==> config.mk <==
export PLATFORM = ihp-sg13g2
export DESIGN_NAME = rle_acici
export DESIGN_NICKNAME = d
export VERILOG_FILES = /design/src/rtl/rle_acici_pkg.sv /design/src/rtl/rle_acici_genlik_genislet.sv /design/src/rtl/rle_acici.sv
export VERILOG_INCLUDE_DIRS = /design/src /design/src/rtl
export SDC_FILE = /design/constraint.sdc
export NUM_CORES = 1
export LEC_CHECK = 0
export BUFFER_PORTS_ARGS = -buffer_cell sg13g2_buf_4
export CORE_MARGIN = 24
export CORE_UTILIZATION = 55
export DETAILED_ROUTE_END_ITERATION = 10
export PLACE_DENSITY = 0.88
export RECOVER_POWER = 50
export SYNTH_ARGS = -nofsm -noshare
export SYNTH_HDL_FRONTEND = slang
export SYNTH_SLANG_ARGS = --single-unit
export TNS_END_PERCENT = 20
==> constraint.sdc <==
create_clock -name clk_i -period 2.3 [get_ports clk_i]
set_input_delay 0.115 -clock clk_i [delete_from_list [all_inputs] [get_ports clk_i]]
set_output_delay 0.115 -clock clk_i [all_outputs]
set_load 0.02 [all_outputs]
==> src/rtl/sabitler.vh <==
// Shared field widths and special AC symbol codes of the JPEG entropy path.
`ifndef SABITLER_VH
`define SABITLER_VH

`define RUN_BIT      4
`define CAT_BIT      4
`define GENLIK_BIT   11
`define KATSAYI_BIT  12

`define EOB_RUN      4'd0
`define EOB_CAT      4'd0
`define ZRL_RUN      4'd15
`define ZRL_CAT      4'd0
`define ZRL_SIFIR    5'd16

`endif

==> src/rtl/rle_acici_pkg.sv <==
// Types and widths shared by the run-length expander and its amplitude extender.
`include "sabitler.vh"

package rle_acici_pkg;

    localparam int RUN_W     = `RUN_BIT;
    localparam int CAT_W     = `CAT_BIT;
    localparam int GENLIK_W  = `GENLIK_BIT;
    localparam int KATSAYI_W = `KATSAYI_BIT;
    localparam int IDX_W     = 6;
    localparam int SIFIR_W   = 5;

    localparam logic [RUN_W-1:0]   EOB_RUN   = `EOB_RUN;
    localparam logic [CAT_W-1:0]   EOB_CAT   = `EOB_CAT;
    localparam logic [RUN_W-1:0]   ZRL_RUN   = `ZRL_RUN;
    localparam logic [CAT_W-1:0]   ZRL_CAT   = `ZRL_CAT;
    localparam logic [SIFIR_W-1:0] ZRL_SIFIR = `ZRL_SIFIR;
    localparam logic [IDX_W-1:0]   SON_IDX   = 6'd63;

    typedef enum logic [2:0] {
        DC_BEKLE,
        AC_BEKLE,
        SIFIR_YAZ,
        KATSAYI_YAZ,
        DOLDUR
    } durum_t;

endpackage

==> src/rtl/rle_acici_genlik_genislet.sv <==
// Combinational JPEG EXTEND: turns a category plus raw amplitude bits into a signed coefficient.
module genlik_genislet
    import rle_acici_pkg::*;
(
    input  logic [CAT_W-1:0]     cat_i,
    input  logic [GENLIK_W-1:0]  genlik_i,
    output logic [KATSAYI_W-1:0] deger_o
);

    localparam int GW = KATSAYI_W + 1;

    logic [CAT_W-1:0]    cat_eff;
    logic [GW-1:0]       agirlik;
    logic [GENLIK_W-1:0] maske;
    logic [GENLIK_W-1:0] bitler;
    logic                pozitif;

    always_comb begin
        // Categories above the amplitude width cannot occur legally; clamp so the shift stays bounded.
        cat_eff = (cat_i > CAT_W'(GENLIK_W)) ? CAT_W'(GENLIK_W) : cat_i;
        agirlik = GW'(1) << cat_eff;
        maske   = GENLIK_W'(agirlik - GW'(1));
        bitler  = genlik_i & maske;
        pozitif = |(bitler & (maske ^ (maske >> 1)));
        if (cat_eff == '0) begin
            deger_o = '0;
        end else if (pozitif) begin
            deger_o = KATSAYI_W'(bitler);
        end else begin
            deger_o = KATSAYI_W'(GW'(bitler) - agirlik + GW'(1));
        end
    end

endmodule

==> src/rtl/rle_acici.sv <==
// Run-length expander: decoded (run, cat, amplitude) symbols in, 64 zigzag coefficients per block out.
module rle_acici
    import rle_acici_pkg::*;
(
    input  logic                 clk_i,
    input  logic                 rstn_i,
    input  logic [RUN_W-1:0]     hd_run_i,
    input  logic [CAT_W-1:0]     hd_cat_i,
    input  logic [GENLIK_W-1:0]  hd_genlik_i,
    input  logic                 hd_gecerli_i,
    output logic                 hd_hazir_o,
    input  logic                 dc_sifirla_i,
    output logic [KATSAYI_W-1:0] ks_veri_o,
    output logic [IDX_W-1:0]     ks_indeks_o,
    output logic                 ks_gecerli_o,
    input  logic                 ks_hazir_i,
    output logic                 ks_blok_son_o,
    output logic                 hata_o,
    output logic [2:0]           durum_o
);

    // Handshakes: a beat/symbol moves on a rising edge where valid && ready; valid never waits on ready.
    durum_t               durum_q, sonraki;
    logic [KATSAYI_W-1:0] pred_q, katsayi_q;
    logic [IDX_W-1:0]     idx_q;
    logic [SIFIR_W-1:0]   sifir_q;
    logic                 kats_bekle_q;
    logic [KATSAYI_W-1:0] ks_veri_q;
    logic [IDX_W-1:0]     ks_indeks_q;
    logic                 ks_gecerli_q, ks_son_q, hata_q;

    logic [KATSAYI_W-1:0] ext_deger, pred_eff, dc_deger;
    logic                 cikis_bos, kabul;
    logic                 eob, zrl;
    logic [SIFIR_W-1:0]   plan_sifir;
    logic                 atim, sifir_atimi, son_atim, tasma;
    logic [SIFIR_W-1:0]   kaynak_sifir, kalan_sifir;
    logic                 kaynak_kats, kaynak_doldur, kalan_kats;
    logic [KATSAYI_W-1:0] kaynak_deger, atim_veri;

    genlik_genislet u_genislet (
        .cat_i    (hd_cat_i),
        .genlik_i (hd_genlik_i),
        .deger_o  (ext_deger)
    );

    assign cikis_bos  = !ks_gecerli_q || ks_hazir_i;
    assign hd_hazir_o = !rstn_i && cikis_bos && (durum_q == DC_BEKLE || durum_q == AC_BEKLE);
    assign kabul      = hd_gecerli_i && hd_hazir_o;
    assign pred_eff   = dc_sifirla_i ? '0 : pred_q;
    assign dc_deger   = pred_eff + ext_deger;

    assign eob = (hd_run_i == EOB_RUN) && (hd_cat_i == EOB_CAT);
    assign zrl = (hd_run_i == ZRL_RUN) && (hd_cat_i == ZRL_CAT);

    always_comb begin
        if (zrl) begin
            plan_sifir = ZRL_SIFIR;
        end else if (hd_cat_i == '0) begin
            plan_sifir = {1'b0, hd_run_i} + SIFIR_W'(1);
        end else begin
            plan_sifir = SIFIR_W'(hd_run_i);
        end
    end

    // Every AC-side beat comes from one source descriptor: zeros still owed, a pending coefficient, or fill-to-end.
    always_comb begin
        atim          = 1'b0;
        kaynak_sifir  = '0;
        kaynak_kats   = 1'b0;
        kaynak_doldur = 1'b0;
        kaynak_deger  = katsayi_q;
        case (durum_q)
            AC_BEKLE: if (kabul) begin
                atim          = 1'b1;
                kaynak_sifir  = eob ? '0 : plan_sifir;
                kaynak_kats   = (hd_cat_i != '0);
                kaynak_doldur = eob;
                kaynak_deger  = ext_deger;
            end
            SIFIR_YAZ: if (cikis_bos) begin
                atim         = 1'b1;
                kaynak_sifir = sifir_q;
                kaynak_kats  = kats_bekle_q;
            end
            KATSAYI_YAZ: if (cikis_bos) begin
                atim        = 1'b1;
                kaynak_kats = 1'b1;
            end
            DOLDUR: if (cikis_bos) begin
                atim          = 1'b1;
                kaynak_doldur = 1'b1;
            end
            default: ;
        endcase

        sifir_atimi = kaynak_doldur || (kaynak_sifir != '0);
        atim_veri   = sifir_atimi ? '0 : kaynak_deger;
        kalan_sifir = (kaynak_sifir != '0) ? kaynak_sifir - SIFIR_W'(1) : '0;
        kalan_kats  = sifir_atimi && kaynak_kats;
        son_atim    = (idx_q == SON_IDX);
        // Anything still owed when index 63 goes out would land past the block.
        tasma       = son_atim && !kaynak_doldur && ((kalan_sifir != '0) || kalan_kats);

        if (son_atim)                 sonraki = DC_BEKLE;
        else if (kaynak_doldur)       sonraki = DOLDUR;
        else if (kalan_sifir != '0)   sonraki = SIFIR_YAZ;
        else if (kalan_kats)          sonraki = KATSAYI_YAZ;
        else                          sonraki = AC_BEKLE;
    end

    always_ff @(posedge clk_i) begin
        if (rstn_i) begin
            durum_q      <= DC_BEKLE;
            pred_q       <= '0;
            katsayi_q    <= '0;
            idx_q        <= '0;
            sifir_q      <= '0;
            kats_bekle_q <= 1'b0;
            ks_veri_q    <= '0;
            ks_indeks_q  <= '0;
            ks_gecerli_q <= 1'b0;
            ks_son_q     <= 1'b0;
            hata_q       <= 1'b0;
        end else begin
            if (cikis_bos) begin
                ks_gecerli_q <= 1'b0;
            end
            if (dc_sifirla_i) begin
                pred_q <= '0;
            end
            if (durum_q == DC_BEKLE && kabul) begin
                pred_q       <= dc_deger;
                ks_veri_q    <= dc_deger;
                ks_indeks_q  <= '0;
                ks_son_q     <= 1'b0;
                ks_gecerli_q <= 1'b1;
                idx_q        <= IDX_W'(1);
                durum_q      <= AC_BEKLE;
            end else if (atim) begin
                ks_veri_q    <= atim_veri;
                ks_indeks_q  <= idx_q;
                ks_son_q     <= son_atim;
                ks_gecerli_q <= 1'b1;
                idx_q        <= son_atim ? '0 : idx_q + IDX_W'(1);
                sifir_q      <= kalan_sifir;
                kats_bekle_q <= kalan_kats;
                if (durum_q == AC_BEKLE) begin
                    katsayi_q <= ext_deger;
                end
                if (tasma) begin
                    hata_q <= 1'b1;
                end
                durum_q <= sonraki;
            end
        end
    end

    assign ks_veri_o     = ks_veri_q;
    assign ks_indeks_o   = ks_indeks_q;
    assign ks_gecerli_o  = ks_gecerli_q;
    assign ks_blok_son_o = ks_son_q;
    assign hata_o        = hata_q;
    assign durum_o       = durum_q;

endmodule

# Yosys cells after proc, flatten, opt, wreduce, memory -nomap -nowiden
# Cells that the tools add are included.
word_totals:
  output_inout_bits: 25
  register_bits: 60
  latch_bits: 0
  rom_bits: 0
  n_memories: 0
  inputBits: 24
  ram_bits: 0
classes:
  add_sub_neg: 7
  order_cmp: 1
  multipliers: 0
  bitwise: 4
  n_reduce_logical: 31
  n_shift: 1
  eq_ne: 6
  div: 0
  mux: 37
ops:
  columns: ["operator", "n"]
  rows:
  - ["$mux 12", 9]
  - ["$mux 5", 6]
  - ["$and 11x11->11", 2]
  - ["$add 12x1->12 const B", 1]
  - ["$add 12x12->12", 1]
  - ["$logic_not 4->1", 3]
  - ["$mux 1", 12]
  - ["$shl 1x4->12 const A", 1]
  - ["$sub 11x12->12", 1]
  - ["$reduce_or 11->1", 1]
  - ["$sub 11x1->11 const B", 1]
  - ["$xor 11x10->11", 1]
  - ["$pmux 5 s2", 1]
  - ["$reduce_bool 5->1", 2]
  - ["$logic_and 1x1->1", 9]
  - ["$add 6x1->6 const B", 1]
  - ["$eq 3x2->1 const B", 2]
  - ["$eq 6x6->1 const B", 1]
  - ["$mux 3", 2]
  - ["$mux 6", 1]
  - ["$reduce_and 3->1", 2]
  - ["$add 4x1->5 const B", 1]
  - ["$sub 5x1->5 const B", 1]
  - ["$eq 4x4->1 const B", 1]
  - ["17 further kinds", 24]

# Depth between registers and ports, before layout
# Gate-level depths: netlist (run 1).
logic_depth:
  depth_word: 16
  ltp_mapped: 18
  mapped_depth_nobuf: 14

# Hierarchy
# Synthesis (run 1) repeated with hierarchy kept, for this count alone.
hier_totals:
  hier_cells: 721
  area_unflattened_um2: 9543.0
modules_own_cells:
  columns: ["module", "instances", "area_per_inst_um2", "seq_area_each_um2", "cells_each"]
  rows:
  - ["rle_acici", 1, 7736.0, 2939.3, 546]
  - ["genlik_genislet", 1, 1807.0, 0.0, 175]

# Worst setup path after synthesis (run 1)
# OpenSTA, ideal clock, no wires.
synth_timing:
  path_kind: "input to register"
  start: "input hd_cat_i[0]"
  end: "register ks_veri_q[9], in the netlist ks_veri_o[9]"
  slack_ps: -30
  arrival_ps: 2191
  path_buffers: 3
  required_ps: 2162
  cell_stages: 17
  path_cell_list: "buf_8 or2_1 buf_2 o21ai_1 a22oi_1 and3_2 buf_8 mux2_2 nand3_1 a221oi_1 nand2_1 a221oi_1 a21oi_2 nand2b_2 mux2_1 mux2_1 a221oi_1"
synth_via:
  elab_chain_len: 14
synth_rtl:
  columns: ["item", "line", "source"]
  rows:
  - ["start: declaration", "rle_acici.sv:8", "input logic [CAT_W-1:0] hd_cat_i,"]
  - ["branches (longest 13 deep; another with $sub 11x12->12)", null, null]
  - ["$mux 12 (*)", "rle_acici.sv:132", "if (durum_q == DC_BEKLE && kabul) begin"]
  - ["end signal: assignment", "rle_acici.sv:134", "ks_veri_q <= dc_deger;"]
  - ["end signal: assignment", "rle_acici.sv:141", "ks_veri_q <= atim_veri;"]
  - ["end: declaration", "rle_acici.sv:28", "logic [KATSAYI_W-1:0] ks_veri_q;"]
# Every way passes the cells marked *. The select of a mux whose other input is x is not followed.
# A chain may end at the register's enable or synchronous reset.

# Final worst setup path (run 1)
layout_timing:
  start: "input hd_cat_i[3]"
  end: "register ks_veri_q[11], in the netlist ks_veri_o[11]"
# Same word-level chain as after synthesis.

==> impl_metrics.csv, run 1 <==
group,metric,value,unit
run_status,outcome,"finished with violations",
cts,tritoncts,"done",
yosys,ys_ff_latch,60,
sta,maxSlewViolCount,0,
final_layout,nNetsFinal,910,
floorplan,initial_core_util,57.6,%
sta,grt_setup_unrepaired,"true",
final_layout,syn2layout_area_growth,23.0,%
run_status,violations,"max-fanout violations",
cts,cts_inserted_buffers,17,
drt,drc,0,
final_layout,finalNonFillerCells,888,
yosys,avgSynthCellArea,13.2,sq um
yosys,netlist-cell-type-count,38,
final_layout,multiInputGateArea,0.00525,sq mm
sta,fin_crit_sh,95.6,%
place,dp_hpwl,16.6,mm
drt,wl_per_cell,23.4,um
sta,drv_fanout,1,
cts,cts.htree.levels,4,
floorplan,num_tap_cells,0,
cts,cts_buffer_depth,2,
cts,ctsHoldBuffers,0,
sta,finalSetupTns,0,ns
power,powerDensity,286,mW/mm^2
power,power,3.09,mW
global_route,antenna_found_initial,0,
place,port-buffer-count,48,
cts,cts_root_buf,"buf_4",
place,dp_cells,861,
global_route,gr-usage-all-layers,9.18,%
drt,dr.pass1.iters,5,
yosys,ys_seq_area_share,33.4,%
final_layout,mostFrequentLayoutCells,"buf_1 (162), nand2_1 (74), nor2_1 (74)",
yosys,synthCells,666,
final_layout,drive_gt1_share,7.88,%
sta,worstMarginPinSlew,0.385,ns
drt,detail-route-antenna-nets,0,
final_layout,register_area,0.00294,sq mm
yosys,synth_area,0.00880,sq mm
global_route,grt_pass1_wl,33.6,mm
critical_path,crit_fanout,8,
global_route,overflow,0,
critical_path,crit_path_max_incr_delay,0.23,ns
place,gp_congestion,0.524,
power,leakage,339,nW
sta,setup_viol,0,
critical_path,crit_arrival,2.41,ns
floorplan,io_pins,49,
cts,clkTransAtPathRegs,0.03,ns
cts,clk_latency,0.33,ns
drt,wl,20.8,mm
critical_path,crit_path_frequent_cell,"buf_1",
final_layout,n_fill_cell,746,
run,drv_cap,0,
critical_path,cp-end-kind,"flip-flop",
floorplan,fp.coreArea,0.0153,sq mm
sta,fmax,455,MHz
cts,clkSinkCount,60,
sta,finalClockSkew,0.00558,ns
sta,worst_slack,0.101,ns
drt,num_vias,5562,
critical_path,r2r_slack,0.12,ns
yosys,yosys_warnings,1,
global_route,grt_pass1_vias,5286,
critical_path,path_delay_family,"compound AO/OA/AOI/OAI gates",
drt,post_drt_via_cell_ratio,6.26,
critical_path,startpoint_type,"input port",
floorplan,die_area,0.0304,sq mm
critical_path,cp.required,2.51,ns
sta,slew_headroom,84.7,%
floorplan,dieHeight,174,um
final_layout,diodes,0,
drt,drtIter0Drc,517,
sta,min_period,2.20,ns
critical_path,cp.buffers_inverters,5,
place,dp_slack,-0.203,ns
critical_path,crit_chain,"buf_4 -> buf_1 -> nand2_1 -> o21ai_1 -> a22oi_1 -> and3_2 -> buf_2 -> a21oi_2 -> nand3_1 -> a221oi_1 -> buf_1 -> nand2_1 -> a221oi_1 -> a21oi_2 -> buf_1 -> o21ai_1 -> mux4_1 -> or3_1",
critical_path,worst_path_max_delay_cell,"a221oi_1",
final_layout,final_common_cell,"buf_1",
sta,hold_violations,0,
power,peakVddDrop,0.00648,V
worst_hold_path,hold_class,"input port to flip-flop",
floorplan,fp.dieW,174,um
global_route,grt_max_degree,17,
critical_path,crit_type,"input port to flip-flop",
yosys,synth_flop_cell,"dfrbpq_1",
sta,timing.hold.ws,0.0329,ns
floorplan,num_rows,32,
## synth_stat cells (all sizes together), types with 20 or more instances
cell type	number	area share, %
a21oi	63	6.6
a221oi	21	3.5
and2	20	2.1
buf	54	5.8
dfrbpq	60	33
inv	22	1.4
nand2	74	6.1
nand3	25	2.6
nor2	77	6.4
nor2b	24	2.5
nor3	34	3.5
o21ai	51	5.3
xnor2	25	4.1
## routing by layer
metal   wire [um]  GRT usage (%)
Metal3       8030           12.3
Metal5         49              0
Metal4       1840          0.753
Metal2      10900           25.2
## what timing repair did
action                                  4_1_cts  5_1_grt
hold endpoints to repair                      0        0
setup buffers                                 0        6
endpoints found under the setup margin        0       19
gates resized for setup                       0        9
## where the power goes
group / switching, mW / internal (mW)
combinational: 0.433 / 0.290
clock: 0.301 / 0.528
sequential: 0.0317 / 1.51
## cell type report
cell class,count,share of cell area [%]
clock buffer,17,3.62
clock inverter,4,0.201
inverter,22,1.14
multi-input combinational,529,48.5
sequential,60,27.2
tie,60,4.02
timing repair buffer,196,15.3
## worst min-delay path: cells and delay by family
| kind | cells | cell delay [ns] |
|---|---|---|
| and+or+nand+nor | 1 | 0.08 |
| buffers and inverters | 1 | 0.07 |
| AOI/OAI and AO/OA | 1 | 0.06 |
## logic make-up (layout without fill, tap and decap cells)
logic type / after synthesis / in the layout / synth area share, %
simple gates: 310 / 310 / 30.1
compound gates: 169 / 169 / 19.9
buf+inv: 76 / 239 / 7.22
flops: 60 / 60 / 33.4
xor+xnor: 36 / 36 / 5.94
mux: 14 / 14 / 3.38
other cells: 1 / 60 / 0.0825
## flip-flops by register name, indices dropped and copies added (netlist names)
register and count:
katsayi_q 12, ks_veri_o 12, kats_bekle_q 1, hata_o 1, ks_gecerli_o 1, pred_q 12, sifir_q 5, ks_blok_son_o 1
ks_indeks_o 6, idx_q 6, durum_o 3
## worst paths after layout
| kind | from | to | cells past startpoint |
|---|---|---|---|
| setup reg to reg | pred_q[1]$_SDFF_PP0_ | ks_veri_o[11]$_SDFFE_PP0P_ | 15 |
| hold / removal | ks_hazir_i | ks_gecerli_o$_SDFFE_PP0P_ | 3 |
| setup / recovery | hd_cat_i[3] | ks_veri_o[11]$_SDFFE_PP0P_ | 18 |
| hold reg to reg | ks_indeks_o[5]$_SDFFE_PP0P_ | ks_indeks_o[5]$_SDFFE_PP0P_ | 2 |
## through the flow
| step | area, sq um | utilization, % |
|---|---|---|
| finish | 10800 | 70.9 |
| global route | 10800 | 70.9 |
| CTS | 10900 | 71.5 |
| detailed placement | 10500 | 68.8 |
| global placement | 10500 | 68.8 |
| floorplan | 9220 | - |
(Power assumes the default switching activity.)
==> run 2, diff against run 1 <==
MAX_ROUTING_LAYER = Metal4   (was unset)
==> run 2 against run 1 <==
- the flow still finishes with violations (max-fanout violations)
- clock power is essentially flat
- routed wire length grew 0.30%
- die area is the same
- global-route usage grew 3.5 points
- power grew 0.20%
- clock skew shrank 0.00050 ns
- critical endpoint is now ks_veri_o[9]$_SDFFE_PP0P_
==> impl_metrics.csv, run 2 (synthesis gave the netlist of run 1 again) <==
group,metric,value,unit
floorplan,initial_core_util,57.6,%
floorplan,die_area,0.0304,sq mm
critical_path,cp.required,2.49,ns
final_layout,mostFrequentLayoutCells,"buf_1 (158), nand2_1 (74), nor2_1 (74)",
cts,clk_latency,0.33,ns
final_layout,syn2layout_area_growth,23.2,%
place,port-buffer-count,48,
global_route,grt_max_degree,17,
worst_hold_path,min_from,"ks_hazir_i",
critical_path,r2r_end,"ks_veri_o[9]$_SDFFE_PP0P_",
drt,detail-route-antenna-nets,0,
power,switching_power,0.771,mW
run_status,violations,"max-fanout violations",
floorplan,dieHeight,174,um
final_layout,finalNonFillerCells,886,
cts,cts.htree.levels,4,
sta,finalSetupTns,0,ns
global_route,overflow,0,
worst_hold_path,worstHoldPathCells,3,
global_route,antenna_found_initial,0,
drt,wl,20.9,mm
critical_path,crit_arrival,2.42,ns
critical_path,startpoint_type,"input port",
worst_hold_path,whs_endpoint,"ks_gecerli_o$_SDFFE_PP0P_",
drt,drtIter0Drc,475,
sta,setup_viol,0,
drt,post_drt_via_cell_ratio,6.31,
sta,slew_headroom,84.6,%
power,switching_share,24.9,%
sta,hold_violations,0,
critical_path,crit_start,"hd_cat_i[0]",
power,powerDensity,286,mW/mm^2
critical_path,worstReg2RegStart,"pred_q[0]$_SDFF_PP0_",
final_layout,final_cell_area,0.0108,sq mm
cts,cts_buffer_depth,2,
place,dp_hpwl,16.6,mm
sta,fmax,448,MHz
sta,grt_setup_unrepaired,"true",
sta,worstMarginPinSlew,0.385,ns
run_status,outcome,"finished with violations",
global_route,gr-usage-all-layers,12.7,%
cts,clkTransAtPathRegs,0.03,ns
sta,min_period,2.23,ns
critical_path,r2r_slack,0.10,ns
floorplan,io_pins,49,
critical_path,crit_type,"input port to flip-flop",
global_route,grt_pass1_vias,5322,
cts,cts_root_buf,"buf_4",
power,comb_power_share,23.5,%
worst_hold_path,hold_class,"input port to flip-flop",
sta,maxSlewViolCount,0,
power,internal_power,2.33,mW
floorplan,fp.coreArea,0.0153,sq mm
place,gp_congestion,0.653,
floorplan,num_tap_cells,0,
sta,drv_fanout,1,
sta,timing.hold.ws,0.0336,ns
power,power,3.10,mW
drt,dr.pass1.iters,4,
sta,fin_crit_sh,97.0,%
final_layout,diodes,0,
floorplan,fp.dieW,174,um
critical_path,crit_fanout,7,
drt,wl_per_cell,23.6,um
global_route,grt_pass1_wl,33.7,mm
power,leakage,338,nW
place,place_area,0.0105,sq mm
run,drv_cap,0,
cts,cts_inserted_buffers,17,
final_layout,nNetsFinal,908,
place,dp_cells,861,
critical_path,reg2regPathDepth,15,
final_layout,drive_gt1_share,8.35,%
critical_path,cp-end-kind,"flip-flop",
sta,finalClockSkew,0.00508,ns
drt,num_vias,5595,
cts,tritoncts,"done",
power,peakVddDrop,0.00825,V
final_layout,final_common_cell,"buf_1",
power,seqPwrFrac,49.7,%
power,power_frac_clock,26.8,%
cts,clkSinkCount,60,
floorplan,num_rows,32,
drt,drc,0,
## run 2: cell types whose count changed in the layout (fill, tap and decap cells not counted)
cell,delta
nor4_2,+2
nor4_1,-2
buf_1,-4
nor3_1,-1
inv_2,-1
inv_1,+1
nor3_2,+1
buf_2,+2
## run 2: layout make-up
class                   instances  area, sq um
inverters                      22          122
repair buffers                194         1650
clock buffers                  17          392
flip-flops and latches         60         2940
clock inverters                 4         21.8
tie cells                      60          435
multi-input cells             529         5280
fillers                       747         4430
## run 2: worst max-delay path by stage
stage | to
after CTS | pred_q[10]$_SDFF_PP0_
after floorplan | ks_veri_o[9]$_SDFFE_PP0P_
after detailed placement | pred_q[11]$_SDFF_PP0_
final | ks_veri_o[9]$_SDFFE_PP0P_
after global placement | ks_veri_o[9]$_SDFFE_PP0P_
after global routing | ks_veri_o[9]$_SDFFE_PP0P_
## run 2: layer usage
| layer | wire length [um] | vias to the layer above | global-route usage, % |
|---|---|---|---|
| Metal1 | - | 2729 | - |
| Metal5 | 0 | - | - |
| Metal2 | 11000 | 2526 | 25.3 |
| Metal4 | 1810 | 0 | 0.768 |
| Metal3 | 8070 | 340 | 12.3 |
## run 2: repair_timing
item | 4_1_cts | 5_1_grt
setup buffers | 0 | 4
hold buffers | 0 | 0
setup endpoints to repair | 0 | 19
gates resized for setup | 0 | 13
## run 2: through the flow
stage          worst slack (ns)  util [%]
2_1_floorplan          0.000161         -
3_3_place_gp             -0.110      68.8
3_5_place_dp             -0.203      68.8
4_1_cts                  0.0655      71.5
5_1_grt                 -0.0322      71.0
6_report                 0.0682      71.0
## run 2: critical path, cell delays in order
cell and delay (ns):
buf_4 0.08, buf_1 0.09, nor2_1 0.06, a21o_1 0.12, a22oi_1 0.15, nand3_1 0.17
buf_2 0.15, o21ai_1 0.25, buf_1 0.13, nand2b_1 0.10, nand2b_1 0.10, nand4_1 0.22
a21oi_2 0.14, nand2b_2 0.12, mux2_1 0.16, mux2_1 0.14, a221oi_1 0.12
## run 2: power groups by stage
| stage | sequential [mW] | combinational [mW] | clock [mW] |
|---|---|---|---|
| CTS | 1.54 | 0.728 | 0.835 |
| finish | 1.54 | 0.728 | 0.830 |
| global route | 1.54 | 0.799 | 0.890 |
| detailed placement | 1.55 | 0.720 | 0 |
| global placement | 1.55 | 0.691 | 0 |
| floorplan | 1.56 | 0.459 | 0 |
